==> src/rtl/mem_ctrl.sv <==
// mem_ctrl: serialises instruction fetches and load/store requests onto
// a byte-wide unified RAM port and returns little-endian results.
// Ports:
//   clk, rst          - clock, synchronous active-high reset
//   flush             - cancels pending / in-flight instruction fetch
//   ic_asking/ic_addr - fetch request pulse and address
//   ic_data/_ready    - fetched word and one-cycle ready pulse
//   lsb_valid/wr/addr/size/wdata - load/store request
//   lsb_rdata/done    - load result and one-cycle completion pulse
//   mem_din/dout/a/wr - byte-wide RAM port
//   busy              - controller not idle
module mem_ctrl (
    input  logic        clk,
    input  logic        rst,
    input  logic        flush,
    input  logic        ic_asking,
    input  logic [31:0] ic_addr,
    output logic [31:0] ic_data,
    output logic        ic_data_ready,
    input  logic        lsb_valid,
    input  logic        lsb_wr,
    input  logic [31:0] lsb_addr,
    input  logic [1:0]  lsb_size,
    input  logic [31:0] lsb_wdata,
    output logic [31:0] lsb_rdata,
    output logic        lsb_done,
    input  logic [7:0]  mem_din,
    output logic [7:0]  mem_dout,
    output logic [31:0] mem_a,
    output logic        mem_wr,
    output logic        busy
);

    typedef enum logic [1:0] {IDLE, READ, WRITE} state_e;

    state_e      state_q, state_d;
    logic        own_ic_q, own_ic_d;
    logic [1:0]  cnt_q, cnt_d;
    logic [2:0]  n_q, n_d;
    logic [31:0] base_q, base_d;
    logic [31:0] wbuf_q, wbuf_d;
    logic [31:0] asm_q, asm_d;

    logic        ic_pend_q, ic_pend_d;
    logic [31:0] ic_paddr_q, ic_paddr_d;
    logic        lsb_pend_q, lsb_pend_d;
    logic        lsb_pwr_q, lsb_pwr_d;
    logic [31:0] lsb_paddr_q, lsb_paddr_d;
    logic [1:0]  lsb_psize_q, lsb_psize_d;
    logic [31:0] lsb_pwdata_q, lsb_pwdata_d;

    logic [31:0] ic_data_q, ic_data_d;
    logic        ic_rdy_q, ic_rdy_d;
    logic [31:0] lsb_rdata_q, lsb_rdata_d;
    logic        lsb_done_q, lsb_done_d;
    logic [7:0]  dout_q, dout_d;
    logic [31:0] a_q, a_d;
    logic        wr_q, wr_d;

    logic        last;
    logic [1:0]  cnt_inc;
    logic [31:0] asm_new;
    logic [31:0] wshift;

    always_comb begin
        state_d      = state_q;
        own_ic_d     = own_ic_q;
        cnt_d        = cnt_q;
        n_d          = n_q;
        base_d       = base_q;
        wbuf_d       = wbuf_q;
        asm_d        = asm_q;
        ic_pend_d    = ic_pend_q;
        ic_paddr_d   = ic_paddr_q;
        lsb_pend_d   = lsb_pend_q;
        lsb_pwr_d    = lsb_pwr_q;
        lsb_paddr_d  = lsb_paddr_q;
        lsb_psize_d  = lsb_psize_q;
        lsb_pwdata_d = lsb_pwdata_q;
        ic_data_d    = ic_data_q;
        ic_rdy_d     = 1'b0;
        lsb_rdata_d  = lsb_rdata_q;
        lsb_done_d   = 1'b0;
        dout_d       = dout_q;
        a_d          = a_q;
        wr_d         = 1'b0;

        last    = ({1'b0, cnt_q} == (n_q - 3'd1));
        cnt_inc = cnt_q + 2'd1;
        asm_new = asm_q;
        asm_new[{cnt_q, 3'b000} +: 8] = mem_din;
        wshift  = wbuf_q >> {cnt_inc, 3'b000};

        unique case (state_q)
            IDLE: begin
                // LSB wins over IC when both are pending
                if (lsb_pend_q) begin
                    lsb_pend_d = 1'b0;
                    own_ic_d   = 1'b0;
                    cnt_d      = 2'd0;
                    base_d     = lsb_paddr_q;
                    wbuf_d     = lsb_pwdata_q;
                    asm_d      = 32'd0;
                    a_d        = lsb_paddr_q;
                    n_d        = (lsb_psize_q == 2'b00) ? 3'd1 :
                                 (lsb_psize_q == 2'b01) ? 3'd2 : 3'd4;
                    if (lsb_pwr_q) begin
                        state_d = WRITE;
                        wr_d    = 1'b1;
                        dout_d  = lsb_pwdata_q[7:0];
                    end else begin
                        state_d = READ;
                    end
                end else if (ic_pend_q && !flush) begin
                    ic_pend_d = 1'b0;
                    own_ic_d  = 1'b1;
                    cnt_d     = 2'd0;
                    n_d       = 3'd4;
                    base_d    = ic_paddr_q;
                    asm_d     = 32'd0;
                    a_d       = ic_paddr_q;
                    state_d   = READ;
                end
            end
            READ: begin
                if (own_ic_q && flush) begin
                    state_d = IDLE;
                end else begin
                    asm_d = asm_new;
                    if (last) begin
                        state_d = IDLE;
                        if (own_ic_q) begin
                            ic_data_d = asm_new;
                            ic_rdy_d  = 1'b1;
                        end else begin
                            lsb_rdata_d = asm_new;
                            lsb_done_d  = 1'b1;
                        end
                    end else begin
                        cnt_d = cnt_inc;
                        a_d   = base_q + {30'd0, cnt_inc};
                    end
                end
            end
            WRITE: begin
                if (last) begin
                    state_d    = IDLE;
                    lsb_done_d = 1'b1;
                end else begin
                    cnt_d  = cnt_inc;
                    a_d    = base_q + {30'd0, cnt_inc};
                    dout_d = wshift[7:0];
                    wr_d   = 1'b1;
                end
            end
            default: state_d = IDLE;
        endcase

        // capture after start so a back-to-back pulse is not lost
        if (ic_asking) begin
            ic_pend_d  = 1'b1;
            ic_paddr_d = ic_addr;
        end
        if (flush) ic_pend_d = 1'b0;
        if (lsb_valid) begin
            lsb_pend_d   = 1'b1;
            lsb_pwr_d    = lsb_wr;
            lsb_paddr_d  = lsb_addr;
            lsb_psize_d  = lsb_size;
            lsb_pwdata_d = lsb_wdata;
        end
    end

    always_ff @(posedge clk) begin
        if (rst) begin
            state_q      <= IDLE;
            own_ic_q     <= 1'b0;
            cnt_q        <= 2'd0;
            n_q          <= 3'd1;
            base_q       <= 32'd0;
            wbuf_q       <= 32'd0;
            asm_q        <= 32'd0;
            ic_pend_q    <= 1'b0;
            ic_paddr_q   <= 32'd0;
            lsb_pend_q   <= 1'b0;
            lsb_pwr_q    <= 1'b0;
            lsb_paddr_q  <= 32'd0;
            lsb_psize_q  <= 2'd0;
            lsb_pwdata_q <= 32'd0;
            ic_data_q    <= 32'd0;
            ic_rdy_q     <= 1'b0;
            lsb_rdata_q  <= 32'd0;
            lsb_done_q   <= 1'b0;
            dout_q       <= 8'd0;
            a_q          <= 32'd0;
            wr_q         <= 1'b0;
        end else begin
            state_q      <= state_d;
            own_ic_q     <= own_ic_d;
            cnt_q        <= cnt_d;
            n_q          <= n_d;
            base_q       <= base_d;
            wbuf_q       <= wbuf_d;
            asm_q        <= asm_d;
            ic_pend_q    <= ic_pend_d;
            ic_paddr_q   <= ic_paddr_d;
            lsb_pend_q   <= lsb_pend_d;
            lsb_pwr_q    <= lsb_pwr_d;
            lsb_paddr_q  <= lsb_paddr_d;
            lsb_psize_q  <= lsb_psize_d;
            lsb_pwdata_q <= lsb_pwdata_d;
            ic_data_q    <= ic_data_d;
            ic_rdy_q     <= ic_rdy_d;
            lsb_rdata_q  <= lsb_rdata_d;
            lsb_done_q   <= lsb_done_d;
            dout_q       <= dout_d;
            a_q          <= a_d;
            wr_q         <= wr_d;
        end
    end

    assign ic_data       = ic_data_q;
    assign ic_data_ready = ic_rdy_q;
    assign lsb_rdata     = lsb_rdata_q;
    assign lsb_done      = lsb_done_q;
    assign mem_dout      = dout_q;
    assign mem_a         = a_q;
    assign mem_wr        = wr_q;
    assign busy          = (state_q != IDLE);

endmodule

==> config.mk <==
export PLATFORM = asap7
export DESIGN_NAME = mem_ctrl
export DESIGN_NICKNAME = d
export VERILOG_FILES = /design/src/rtl/mem_ctrl.sv
export SDC_FILE = /design/constraint.sdc
export NUM_CORES = 1
export LEC_CHECK = 0
export BUFFER_PORTS_ARGS = -buffer_cell BUFx2_ASAP7_75t_R
export CORE_MARGIN = 2
export CORE_UTILIZATION = 58
export CORNER = BC
export DETAILED_ROUTE_END_ITERATION = 8
export MAX_ROUTING_LAYER = M5
export PLACE_DENSITY = 0.93
export SETUP_SLACK_MARGIN = 10.0
export SYNTH_ARGS = -nofsm -noshare
export SYNTH_HDL_FRONTEND = slang
export SYNTH_SLANG_ARGS = --single-unit
export TNS_END_PERCENT = 50
==> constraint.sdc <==
# times in ps, capacitances in fF
create_clock -name clk -period 387 [get_ports clk]
set_input_delay 19.35 -clock clk [delete_from_list [all_inputs] [get_ports clk]]
set_output_delay 19.35 -clock clk [all_outputs]
set_load 1 [all_outputs]
==> impl_results.md, run 1 <==
* Global router's overall resource usage at 15.2%
* Total inserted antenna cells at 0
* Category of the critical setup timing path: flop to flop
* Hold slack final at 3.54 ps
* Starting density of the core at 59.5%
* Most common cell in the netlist: DFFHQNx1_ASAP7_75t_R
* Largest net degree at the start of global routing at 98
* Startpoint of the most critical register-to-register path: cnt_q[1]$_SDFFE_PP0P_
* Via total after detailed routing at 17000
* Hold Startpoint: lsb_wdata[14]
* Post-route insts no fill at 2247
* M2 wire length at 1900 um
* Clock-pin slew on the worst setup and hold paths at 12 ps
* Y dimension of the die at 23.0 um
* Count of pins over their slew limit at 0
* Router iterations before antenna repair at 4
* Number of cells on the worst reg-to-reg path at 10
* Wire length reported by the detailed router at 5370 um
* Number of gates given a new drive strength after cts at 0
* Number of buffers on the longest clock path at 3
* Netlist Area Pre-Place at 209 um^2
* Post-DRT Antenna Nets at 0
* Top cells by area in the synthesized netlist: DFFHQNx1_ASAP7_75t_R 43%, OA211x2_ASAP7_75t_R 14%, NAND2x1_ASAP7_75t_R 11%, INVx1_ASAP7_75t_R 4.5%, AO21x1_ASAP7_75t_R 4.4%
* Detailed-routed wire length on M4 at 651 um
* Endpoint required time on the critical path at 443 ps
* Asr flop ratio synth at 0%
* Critical path launch point type: flop
* Transition time at the pin with the least slew margin at 224 ps
* Core footprint at 352 um^2
* Total Nets Final at 2199
* Final weighted congestion of routability-driven global placement at 0.650
* Synth Net Count at 1729
* Die Wd at 23.0 um
* Instance count of the mapped netlist at 1616
* Critical Path Sink Type: flop
* Clock period minus worst slack at 331 ps
* Root buffer cell: BUFx4_ASAP7_75t_R
* Clk sink count at 312
* Post-DR wirelength/cell at 2.39 um
* WHS Path Cells at 5
* Top fanout value on the critical path at 14
* H-tree level count at 2
* Site row count at 69
* Max-cap violations at 0
* Highest ir drop seen on vdd at 3390 uV
* Synth cell types at 37
* Synthesis-to-layout area growth at 21.4%
* Total of fill cells in the finished design at 1445
* Achievable Freq at 3020 MHz
* Count of routing violations after the opening detailed-route iteration at 470
* Period Utilization, post-route at 85.5%
* Endpoints failing setup at 0
* Boundary Pins at 220
* Final total power at 3.07 mW
* Fin Setup TNS at 0 ps
* Per-cell via count in the routed design at 7.58
* Synth top area share at 43.5%
* Global-route wire length before repair at 8220 um
* Power per cell area at 12100 nW/um^2
* Static leakage at 161 nW
* Yosys reg bits at 312
* Flop2flop setup slack at 56 ps
* Final hold violation count at 0
* Sequential cell area fraction in the yosys report at 43.5%
* Placed cells at 1861
* DPL Wire Length at 3260 um
* # DRC at 0
* HP Class: input pin to flop
* Outcome: completed
* Total overflow reported by the global router at 0
* Setup repair after global routing missed its margin: no
* Destination of the worst register-to-register timing path: mem_a[18]$_SDFFE_PP0P_
* Amount of wire on M3 after detailed routing at 2580 um
* Post-Syn Area per Cell at 0.130 um^2
* Hold EP: lsb_pwdata_q[14]$_SDFFE_PP0P_
* Fraction of layout instances using a drive strength above 1 at 49.8%
* Clock network latency to the later pin of the worst-skew pair at 71 ps
* Synthesis warning total at 1
* Number of buffers added on ports at 219
* Largest area contributor in the netlist: DFFHQNx1_ASAP7_75t_R
* Arrival time of the worst setup path at 387 ps
* Worst rel slew slack at 29.9%
* TritonCTS clock tree: done
* Number of buffers created by CTS at 37
* Most used DFF post-synth: DFFHQNx1_ASAP7_75t_R
* Die Area at 529 um^2
* Leading post-synthesis cells by instance count: 312 x DFFHQNx1_ASAP7_75t_R, 260 x OA211x2_ASAP7_75t_R, 252 x NAND2x1_ASAP7_75t_R
* Worst Clk Skew at 4.52 ps
* Number of global-route vias before repair at 15600
-- cell type report --
| class | instances | area (um^2) | share of cell area, % |
|---|---|---|---|
| timing repair buffer | 559 | 41.3 | 16.2 |
| tap | 138 | 4.02 | 1.58 |
| clock buffer | 60 | 8.70 | 3.43 |
| multi-input combinational | 958 | 99.3 | 39.1 |
| inverter | 218 | 9.62 | 3.79 |
| clock inverter | 2 | 0.190 | 0.0746 |
| sequential | 312 | 91.0 | 35.8 |
-- critical path, stage by stage, from the launching register on --
cell and delay (ps):
DFFHQNx1_ASAP7_75t_R 41, INVx1_ASAP7_75t_R 19, AND2x2_ASAP7_75t_R 18, OR2x2_ASAP7_75t_R 18, FAx1_ASAP7_75t_R 24, OR5x1_ASAP7_75t_R 53, OR4x2_ASAP7_75t_R 55, OR3x1_ASAP7_75t_R 31
OA21x2_ASAP7_75t_R 19, OR3x1_ASAP7_75t_R 21, AOI221x1_ASAP7_75t_R 11
-- state kept, by name (all words and copies together) (netlist names), 2 cells and up --
register and cells:
asm_q 32, base_q 32, cnt_q 2, ic_data 32, ic_paddr_q 32, lsb_paddr_q 32, lsb_psize_q 2, lsb_pwdata_q 32
lsb_rdata 32, mem_a 32, mem_dout 8, n_q 3, state_q 2, wbuf_q 32
-- layout by cell type, fill, tap and decap left out, types with 2 or more instances in the layout --
master	Yosys	routed
BUFx2_ASAP7_75t_R	114	555
DFFHQNx1_ASAP7_75t_R	312	312
OA211x2_ASAP7_75t_R	260	260
NAND2x1_ASAP7_75t_R	252	251
INVx1_ASAP7_75t_R	217	214
AO21x1_ASAP7_75t_R	106	106
AND2x2_ASAP7_75t_R	101	101
AO32x1_ASAP7_75t_R	41	41
BUFx8_ASAP7_75t_R	0	34
AND3x1_ASAP7_75t_R	29	29
NOR2x1_ASAP7_75t_R	18	18
OR3x1_ASAP7_75t_R	17	17
OR4x1_ASAP7_75t_R	15	15
OA21x2_ASAP7_75t_R	15	15
OR2x2_ASAP7_75t_R	14	14
XNOR2x2_ASAP7_75t_R	13	13
AOI221x1_ASAP7_75t_R	12	12
AOI211x1_ASAP7_75t_R	12	12
BUFx3_ASAP7_75t_R	13	11
AOI21x1_ASAP7_75t_R	9	9
AND4x1_ASAP7_75t_R	9	9
OAI21x1_ASAP7_75t_R	8	8
BUFx4f_ASAP7_75t_R	0	8
OA222x2_ASAP7_75t_R	7	7
BUFx4_ASAP7_75t_R	0	5
BUFx6f_ASAP7_75t_R	1	5
INVx3_ASAP7_75t_R	0	3
OA31x2_ASAP7_75t_R	3	3
OR5x1_ASAP7_75t_R	3	3
INVx2_ASAP7_75t_R	1	2
OR4x2_ASAP7_75t_R	2	2
AO211x2_ASAP7_75t_R	2	2
NAND2x2_ASAP7_75t_R	1	2
XOR2x2_ASAP7_75t_R	2	2
-- cells by family (layout without fill, tap and decap cells) --
group | count (synthesis) | in the layout | share of synthesized area (%)
fa+ha+maj | 1 | 1 | 0.0975
xor+xnor | 16 | 16 | 1.23
compound gates | 480 | 480 | 26.5
simple gates | 461 | 461 | 19.5
flops | 312 | 312 | 43.5
buf+inv | 346 | 839 | 9.14
-- where the power goes --
group | internal (mW) | switching (mW) | leakage (nW)
sequential | 1.35 | 0.0765 | 50.6
clock | 0.552 | 0.442 | 7.38
combinational | 0.341 | 0.306 | 103
total | 2.24 | 0.825 | 161
-- worst max path at each step --
stage | start | endpoint | slack [ps] | depth (start not counted)
floorplan | cnt_q[0]$_SDFFE_PP0P_ | mem_a[29]$_SDFFE_PP0P_ | 23 | 14
detailed placement | cnt_q[1]$_SDFFE_PP0P_ | mem_a[26]$_SDFFE_PP0P_ | 58 | 10
finish | cnt_q[1]$_SDFFE_PP0P_ | mem_a[18]$_SDFFE_PP0P_ | 56 | 10
global placement | cnt_q[1]$_SDFFE_PP0P_ | mem_a[26]$_SDFFE_PP0P_ | 62 | 10
global route | cnt_q[1]$_SDFFE_PP0P_ | mem_a[18]$_SDFFE_PP0P_ | 47 | 10
CTS | cnt_q[1]$_SDFFE_PP0P_ | mem_a[18]$_SDFFE_PP0P_ | 57 | 10
-- layer usage --
metal  share of wire (%)  up-vias  GRT usage [%]
M6                     0        0              -
M4                    12      210           3.36
M2                    35     9001           26.2
M7                     0        -              -
M1                     -     6458              -
M3                    48     1363           23.9
M5                   4.4        0           3.44
-- timing repair --
action,CTS,global route
hold buffers,324,0
endpoints found under the hold margin,167,0
setup buffers,0,0
-- metrics by stage --
step	cell area (um^2)	util, %	setup WS (ps)
2_1_floorplan	209	-	23.1
3_3_place_gp	222	62.9	62.1
3_5_place_dp	222	62.9	58.0
4_1_cts	254	72.2	57.4
5_1_grt	254	72.2	47.3
6_report	254	72.2	56.2
Power figures use the tool's default switching activity.
==> run 2: changes to the inputs <==
- PLACE_DENSITY: 0.93 -> 0.9
==> run 2 against run 1 <==
Effect of this change:
- global-route usage fell by 0.37 points
- clock-buffer cell count fell by 3
- largest power group unchanged
- highest routed layer unchanged
- core utilization rose by 0.48 points
- largest cell class unchanged
- critical path depth did not move
- register-to-register slack barely moved
==> impl_results.md, run 2 (same netlist as run 1, synthesis figures left out) <==
* Post-DR wirelength/cell at 2.36 um (was 2.39 um)
* Timing endpoint of the critical path: mem_a[18]$_SDFFE_PP0P_ (unchanged)
* Number of buffers added on ports at 219 (unchanged)
* Combined buffer and inverter count along the critical path at 1 (unchanged)
* Boundary Pins at 220 (unchanged)
* Per-cell via count in the routed design at 7.45 (was 7.58)
* Total of fill cells in the finished design at 1471 (was 1445)
* Worst setup slack after layout at 56.4 ps (was 56.2 ps)
* Via total after detailed routing at 16900 (was 17000)
* Clock-pin slew on the worst setup and hold paths at 12 ps (about the same)
* Wire length reported by the detailed router at 5330 um (was 5370 um)
* Die Wd at 23.0 um (unchanged)
* CP cell instances: INVx1, AND2x2, OR2x2, FAx1, OR5x1, OR4x2, OR3x1, OA21x2, OR3x1, AOI221x1 (unchanged)
* Synthesis-to-layout area growth at 22.2% (was 21.4%)
* Final weighted congestion of routability-driven global placement at 0.640 (was 0.650)
* Total inserted antenna cells at 0 (unchanged)
* # DRC at 0 (unchanged)
* Arrival time of the worst setup path at 387 ps (about the same)
* Clock period minus worst slack at 331 ps (about the same)
* Reg area at 91.0 um^2 (unchanged)
* Amount of wire on M3 after detailed routing at 2570 um (was 2580 um)
* Total Nets Final at 2217 (was 2199)
* Global-route wire length before repair at 8040 um (was 8220 um)
* Category of the critical setup timing path: flop to flop (unchanged)
* Y dimension of the die at 23.0 um (unchanged)
* Fraction of layout instances using a drive strength above 1 at 50.1% (was 49.8%)
* Number of buffers on the longest clock path at 3 (unchanged)
* Max-cap violations at 0 (unchanged)
* Post-CTS setup-driven buffer insertion count at 0 (unchanged)
* Global router's overall resource usage at 14.9% (was 15.2%)
* Final core utilization at 72.6% (was 72.2%)
* Endpoints failing setup at 0 (unchanged)
* Startpoint of the most critical register-to-register path: cnt_q[1]$_SDFFE_PP0P_ (unchanged)
* Endpoint required time on the critical path at 443 ps (about the same)
* Router iterations before antenna repair at 4 (unchanged)
* Setup repair after global routing missed its margin: no (unchanged)
* Worst rel slew slack at 33.5% (was 29.9%)
* Largest net degree at the start of global routing at 109 (was 98)
* Slowest cell on crit path: OR4x2_ASAP7_75t_R (unchanged)
* Die Area at 529 um^2 (unchanged)
* Total overflow reported by the global router at 0 (unchanged)
* Number of gates given a new drive strength after cts at 0 (unchanged)
* Final hold violation count at 0 (unchanged)
* Starting density of the core at 59.5% (unchanged)
* Core footprint at 352 um^2 (unchanged)
* Highest ir drop seen on vdd at 3370 uV (was 3390 uV)
* Clock network latency to the later pin of the worst-skew pair at 72 ps (was 71 ps)
* Critical path depth in cells at 10 (unchanged)
* Destination of the worst register-to-register timing path: mem_a[18]$_SDFFE_PP0P_ (unchanged)
* DPL Wire Length at 3230 um (was 3260 um)
* Largest incremental delay on the critical path at 56 ps (was 55 ps)
* Count of routing violations after the opening detailed-route iteration at 542 (was 470)
* Commonest non-fill, non-tap cells in the layout: 565 x BUFx2_ASAP7_75t_R, 312 x DFFHQNx1_ASAP7_75t_R, 260 x OA211x2_ASAP7_75t_R (was 555 x BUFx2_ASAP7_75t_R, 312 x DFFHQNx1_ASAP7_75t_R, 260 x OA211x2_ASAP7_75t_R)
* Fin Setup TNS at 0 ps (unchanged)
* Number of buffers created by CTS at 37 (unchanged)
* Period Utilization, post-route at 85.4% (was 85.5%)
* Power per cell area at 12200 nW/um^2 (was 12100 nW/um^2)
* M2 wire length at 1940 um (was 1900 um)
* HP Class: input pin to flop (unchanged)
* Detailed-routed wire length on M4 at 623 um (was 651 um)
* Flop2flop setup slack at 56 ps (about the same)
* Worst Clk Skew at 6.38 ps (was 4.52 ps)
* Site row count at 69 (unchanged)
* Delay-heaviest family, CP: simple AND/OR/NAND/NOR gates (unchanged)
* Number of global-route vias before repair at 15100 (was 15600)
* H-tree level count at 2 (unchanged)
* Post-DRT Antenna Nets at 0 (unchanged)
* Outcome: completed (unchanged)
* Achievable Freq at 3020 MHz (about the same)
* Critical Path Sink Type: flop (unchanged)
* Count of pins over their slew limit at 0 (unchanged)
* Critical path launch point type: flop (unchanged)
* TritonCTS clock tree: done (unchanged)
* Most prevalent standard cell on the critical path: OR3x1_ASAP7_75t_R (unchanged)
* Post-placement worst setup slack at 59.5 ps (was 58.0 ps)
* Root buffer cell: BUFx4_ASAP7_75t_R (unchanged)
* Launching instance or port of the critical path: cnt_q[1]$_SDFFE_PP0P_ (unchanged)
* Number of cells on the worst reg-to-reg path at 10 (unchanged)
* Final total power at 3.12 mW (was 3.07 mW)
* Hold slack final at 3.84 ps (was 3.54 ps)
* Footprint of the multi-input gates at 99.3 um^2 (unchanged)
* Static leakage at 162 nW (was 161 nW)
* Clk sink count at 312 (unchanged)
* Commonest non-fill, non-tap cell in the layout: BUFx2_ASAP7_75t_R (unchanged)
* Transition time at the pin with the least slew margin at 213 ps (was 224 ps)
* Top fanout value on the critical path at 14 (unchanged)
## run 2: per-layer routing
layer,vias up,GRT usage (%),share of wire [%]
M4,185,3.17,12
M1,6491,-,-
M2,8879,26.6,36
M5,0,2.63,3.7
M6,0,-,0
M7,-,-,0
M3,1303,23.1,48
## run 2: worst min-delay path by stage
| stage | from | to | slack (ps) | cells past startpoint |
|---|---|---|---|---|
| 3_3_place_gp | flush | ic_pend_q$_SDFFE_PP0P_ | 36 | 2 |
| 2_1_floorplan | flush | ic_pend_q$_SDFFE_PP0P_ | 15 | 1 |
| 6_report | lsb_addr[20] | lsb_paddr_q[20]$_SDFFE_PP0P_ | 4 | 5 |
| 3_5_place_dp | flush | ic_pend_q$_SDFFE_PP0P_ | 36 | 2 |
| 4_1_cts | ic_addr[12] | ic_paddr_q[12]$_SDFFE_PP0P_ | 0.04 | 5 |
| 5_1_grt | lsb_addr[9] | lsb_paddr_q[9]$_SDFFE_PP0P_ | -0.3 | 5 |
## run 2: what timing repair did
action | CTS | global route
endpoints found under the setup margin | 0 | 0
hold buffers | 333 | 9
hold endpoints to repair | 168 | 9
## run 2: through the flow
step | area, um^2 | cells
after floorplan | 209 | 1616
after global placement | 222 | 1861
after detailed placement | 222 | 1861
after CTS | 255 | 2253
after global routing | 256 | 2262
final | 256 | 2262
## run 2: worst min-delay path, delay by kind of cell
| family | cells | cell delay (ps) |
|---|---|---|
| AOI/OAI and AO/OA | 1 | 20 |
| buffers and inverters | 4 | 47 |
## run 2: final cells by class
cell class	count	share of cell area [%]
Sequential cell	312	35.6
Timing Repair Buffer	577	16.6
Tap cell	138	1.57
Inverter	218	3.76
Clock buffer	57	3.59
Clock inverter	2	0.0570
Multi-Input combinational cell	958	38.8
## run 2: power by group
| part | internal [mW] | leakage (nW) | switching [mW] | total [mW] |
|---|---|---|---|---|
| sequential | 1.35 | 50.6 | 0.0760 | 1.42 |
| combinational | 0.346 | 104 | 0.307 | 0.653 |
| clock | 0.601 | 7.99 | 0.444 | 1.04 |
==> run 3: changes to the inputs <==
- CORE_UTILIZATION: 58 -> 60
- CTS_BUF_LIST: default -> BUFx8_ASAP7_75t_R
- PLACE_DENSITY: 0.9 -> 0.92
==> run 3 against run 2 <==
Effect of this change:
- via count decreased by 1.1%
- sequential power about the same
- highest routed layer unchanged
- worst hold slack worse by 1.4 ps
- combinational power down 2%
- clock skew fell by 0.93 ps
- clock power fell by 9%
- first-iteration DRC count is 18% lower
- sequential cell count unchanged
- register-to-register slack hardly changed
- cell count fell by 1.9%
- routed wire length shrank 4.9%
==> impl_results.md, run 3 (same netlist as run 1, synthesis figures left out) <==
* Wire length reported by the detailed router at 5070 um (was 5330 um)
* Final total power at 3.00 mW (was 3.12 mW)
* Boundary Pins at 220 (unchanged)
* Global-route wire length before repair at 7790 um (was 8040 um)
* Die Wd at 22.7 um (was 23.0 um)
* Outcome: completed (unchanged)
* # DRC at 0 (unchanged)
* Clk sink count at 312 (unchanged)
* Highest ir drop seen on vdd at 3830 uV (was 3370 uV)
* Total overflow reported by the global router at 0 (unchanged)
* Commonest non-fill, non-tap cells in the layout: 520 x BUFx2_ASAP7_75t_R, 312 x DFFHQNx1_ASAP7_75t_R, 260 x OA211x2_ASAP7_75t_R (was 565 x BUFx2_ASAP7_75t_R, 312 x DFFHQNx1_ASAP7_75t_R, 260 x OA211x2_ASAP7_75t_R)
* Endpoint required time on the critical path at 444 ps (was 443 ps)
* Power per cell area at 11900 nW/um^2 (was 12200 nW/um^2)
* Worst rel slew slack at 33.4% (was 33.5%)
* Site row count at 68 (was 69)
* Post-DR wirelength/cell at 2.29 um (was 2.36 um)
* Final weighted congestion of routability-driven global placement at 0.633 (was 0.640)
* Cts-stage hold buffer count at 298 (was 333)
* Combined buffer and inverter count along the critical path at 1 (unchanged)
* Top fanout value on the critical path at 14 (unchanged)
* Starting density of the core at 61.4% (was 59.5%)
* Worst setup slack after layout at 55.1 ps (was 56.4 ps)
* Core footprint at 341 um^2 (was 352 um^2)
* Router iterations before antenna repair at 4 (unchanged)
* Slowest cell on crit path: OR4x2_ASAP7_75t_R (unchanged)
* Die Area at 514 um^2 (was 529 um^2)
* Max-cap violations at 0 (unchanged)
* CP cell instances: INVx1, AND2x2, OR2x2, FAx1, OR5x1, OR4x2, OR4x1, XNOR2x2, NAND2x1, AO32x1 (was INVx1, AND2x2, OR2x2, FAx1, OR5x1, OR4x2, OR3x1, OA21x2, OR3x1, AOI221x1)
* Number of buffers added on ports at 219 (unchanged)
* Global router's overall resource usage at 14.8% (was 14.9%)
* Post-placement worst setup slack at 57.2 ps (was 59.5 ps)
* Setup repair after global routing missed its margin: no (unchanged)
* Via total after detailed routing at 16700 (was 16900)
* Count of routing violations after the opening detailed-route iteration at 442 (was 542)
* Y dimension of the die at 22.7 um (was 23.0 um)
* Arrival time of the worst setup path at 388 ps (was 387 ps)
* Fin Setup TNS at 0 ps (unchanged)
* Delay-heaviest family, CP: simple AND/OR/NAND/NOR gates (unchanged)
* Post-DRT Antenna Nets at 0 (unchanged)
* Static leakage at 159 nW (was 162 nW)
* Number of gates given a new drive strength after cts at 0 (unchanged)
* Root buffer cell: BUFx8_ASAP7_75t_R (was BUFx4_ASAP7_75t_R)
* Clock period minus worst slack at 332 ps (was 331 ps)
* Post-route insts no fill at 2218 (was 2262)
* Largest incremental delay on the critical path at 55 ps (was 56 ps)
* Largest net degree at the start of global routing at 112 (was 109)
* Commonest non-fill, non-tap cell in the layout: BUFx2_ASAP7_75t_R (unchanged)
* Post-CTS setup-driven buffer insertion count at 0 (unchanged)
* Endpoints failing setup at 0 (unchanged)
* Finished layout cell area at 252 um^2 (was 256 um^2)
* TritonCTS clock tree: done (unchanged)
* Critical Path Sink Type: flop (unchanged)
* Period Utilization, post-route at 85.8% (was 85.4%)
* Number of global-route vias before repair at 15000 (was 15100)
* H-tree level count at 2 (unchanged)
* Fraction of layout instances using a drive strength above 1 at 48.6% (was 50.1%)
* Critical path launch point type: flop (unchanged)
* Total Nets Final at 2173 (was 2217)
* Achievable Freq at 3010 MHz (was 3020 MHz)
* Clock-pin slew on the worst setup and hold paths at 11 ps (was 12 ps)
* Clock network latency to the later pin of the worst-skew pair at 63 ps (was 72 ps)
* Per-cell via count in the routed design at 7.52 (was 7.45)
* Transition time at the pin with the least slew margin at 213 ps (about the same)
* Total inserted antenna cells at 0 (unchanged)
* Category of the critical setup timing path: flop to flop (unchanged)
* HP Class: input pin to flop (unchanged)
* Placed cells at 1857 (was 1861)
* Worst Clk Skew at 5.45 ps (was 6.38 ps)
* DPL Wire Length at 3220 um (was 3230 um)
* Synthesis-to-layout area growth at 20.2% (was 22.2%)
* Cell Area, Placed at 221 um^2 (was 222 um^2)
* Number of buffers created by CTS at 36 (was 37)
* Count of pins over their slew limit at 0 (unchanged)
* Number of buffers on the longest clock path at 3 (unchanged)
* Final hold violation count at 0 (unchanged)
## run 3: changes by cell type in the layout (fill, tap and decap cells not counted), moves of 2 or more
cell | before | now
BUFx12_ASAP7_75t_R | 5 | 0
BUFx2_ASAP7_75t_R | 565 | 520
BUFx3_ASAP7_75t_R | 12 | 8
BUFx4_ASAP7_75t_R | 5 | 0
BUFx4f_ASAP7_75t_R | 10 | 0
BUFx6f_ASAP7_75t_R | 4 | 6
BUFx8_ASAP7_75t_R | 32 | 43
INVx1_ASAP7_75t_R | 214 | 226
INVx2_ASAP7_75t_R | 2 | 5
## run 3: worst register-to-register path, stage delays in order, from the launching register on
cell and delay [ps]:
DFFHQNx1_ASAP7_75t_R 40, INVx1_ASAP7_75t_R 19, AND2x2_ASAP7_75t_R 19, OR2x2_ASAP7_75t_R 19, FAx1_ASAP7_75t_R 24, OR5x1_ASAP7_75t_R 53, OR4x2_ASAP7_75t_R 56, OR4x1_ASAP7_75t_R 41
XNOR2x2_ASAP7_75t_R 24, NAND2x1_ASAP7_75t_R 6, AO32x1_ASAP7_75t_R 25
## run 3: metal layers
layer	global-route usage (%)	part of all wire, %	wire length [um]
M4	2.95	12	604
M3	23.1	48	2410
M5	2.68	4.0	201
M2	26.6	37	1850
M7	-	0	0
M6	-	0	0
## run 3: path summary, 6_finish.rpt
kind | from | end | slack [ps] | cells after the start
setup / recovery | cnt_q[1]$_SDFFE_PP0P_ | mem_a[25]$_SDFFE_PP0P_ | 55 | 10
hold / removal | ic_addr[2] | ic_paddr_q[2]$_SDFFE_PP0P_ | 2 | 4
setup reg to reg | cnt_q[1]$_SDFFE_PP0P_ | mem_a[25]$_SDFFE_PP0P_ | 55 | 10
hold reg to reg | mem_a[2]$_SDFFE_PP0P_ | mem_a[2]$_SDFFE_PP0P_ | 41 | 1
## run 3: cell type report
class                   count  area [um^2]
multi-input cells         958         99.3
flip-flops and latches    312         91.0
fillers                  1445         89.3
repair buffers            534         39.5
inverters                 218         9.62
clock buffers              43         7.52
well taps                 136         3.97
clock inverters            17        0.860
## run 3: stage by stage
stage	hold slack, ps	utilization [%]
finish	2.48	73.8
detailed placement	35.3	64.9
floorplan	15.2	-
global route	0.237	73.8
CTS	0.128	73.7
global placement	35.2	64.9
## run 3: power breakdown
group | total [mW] | internal [mW] | switching, mW
Combinational | 0.640 | 0.339 | 0.301
Clock | 0.943 | 0.512 | 0.431
Sequential | 1.42 | 1.35 | 0.0752
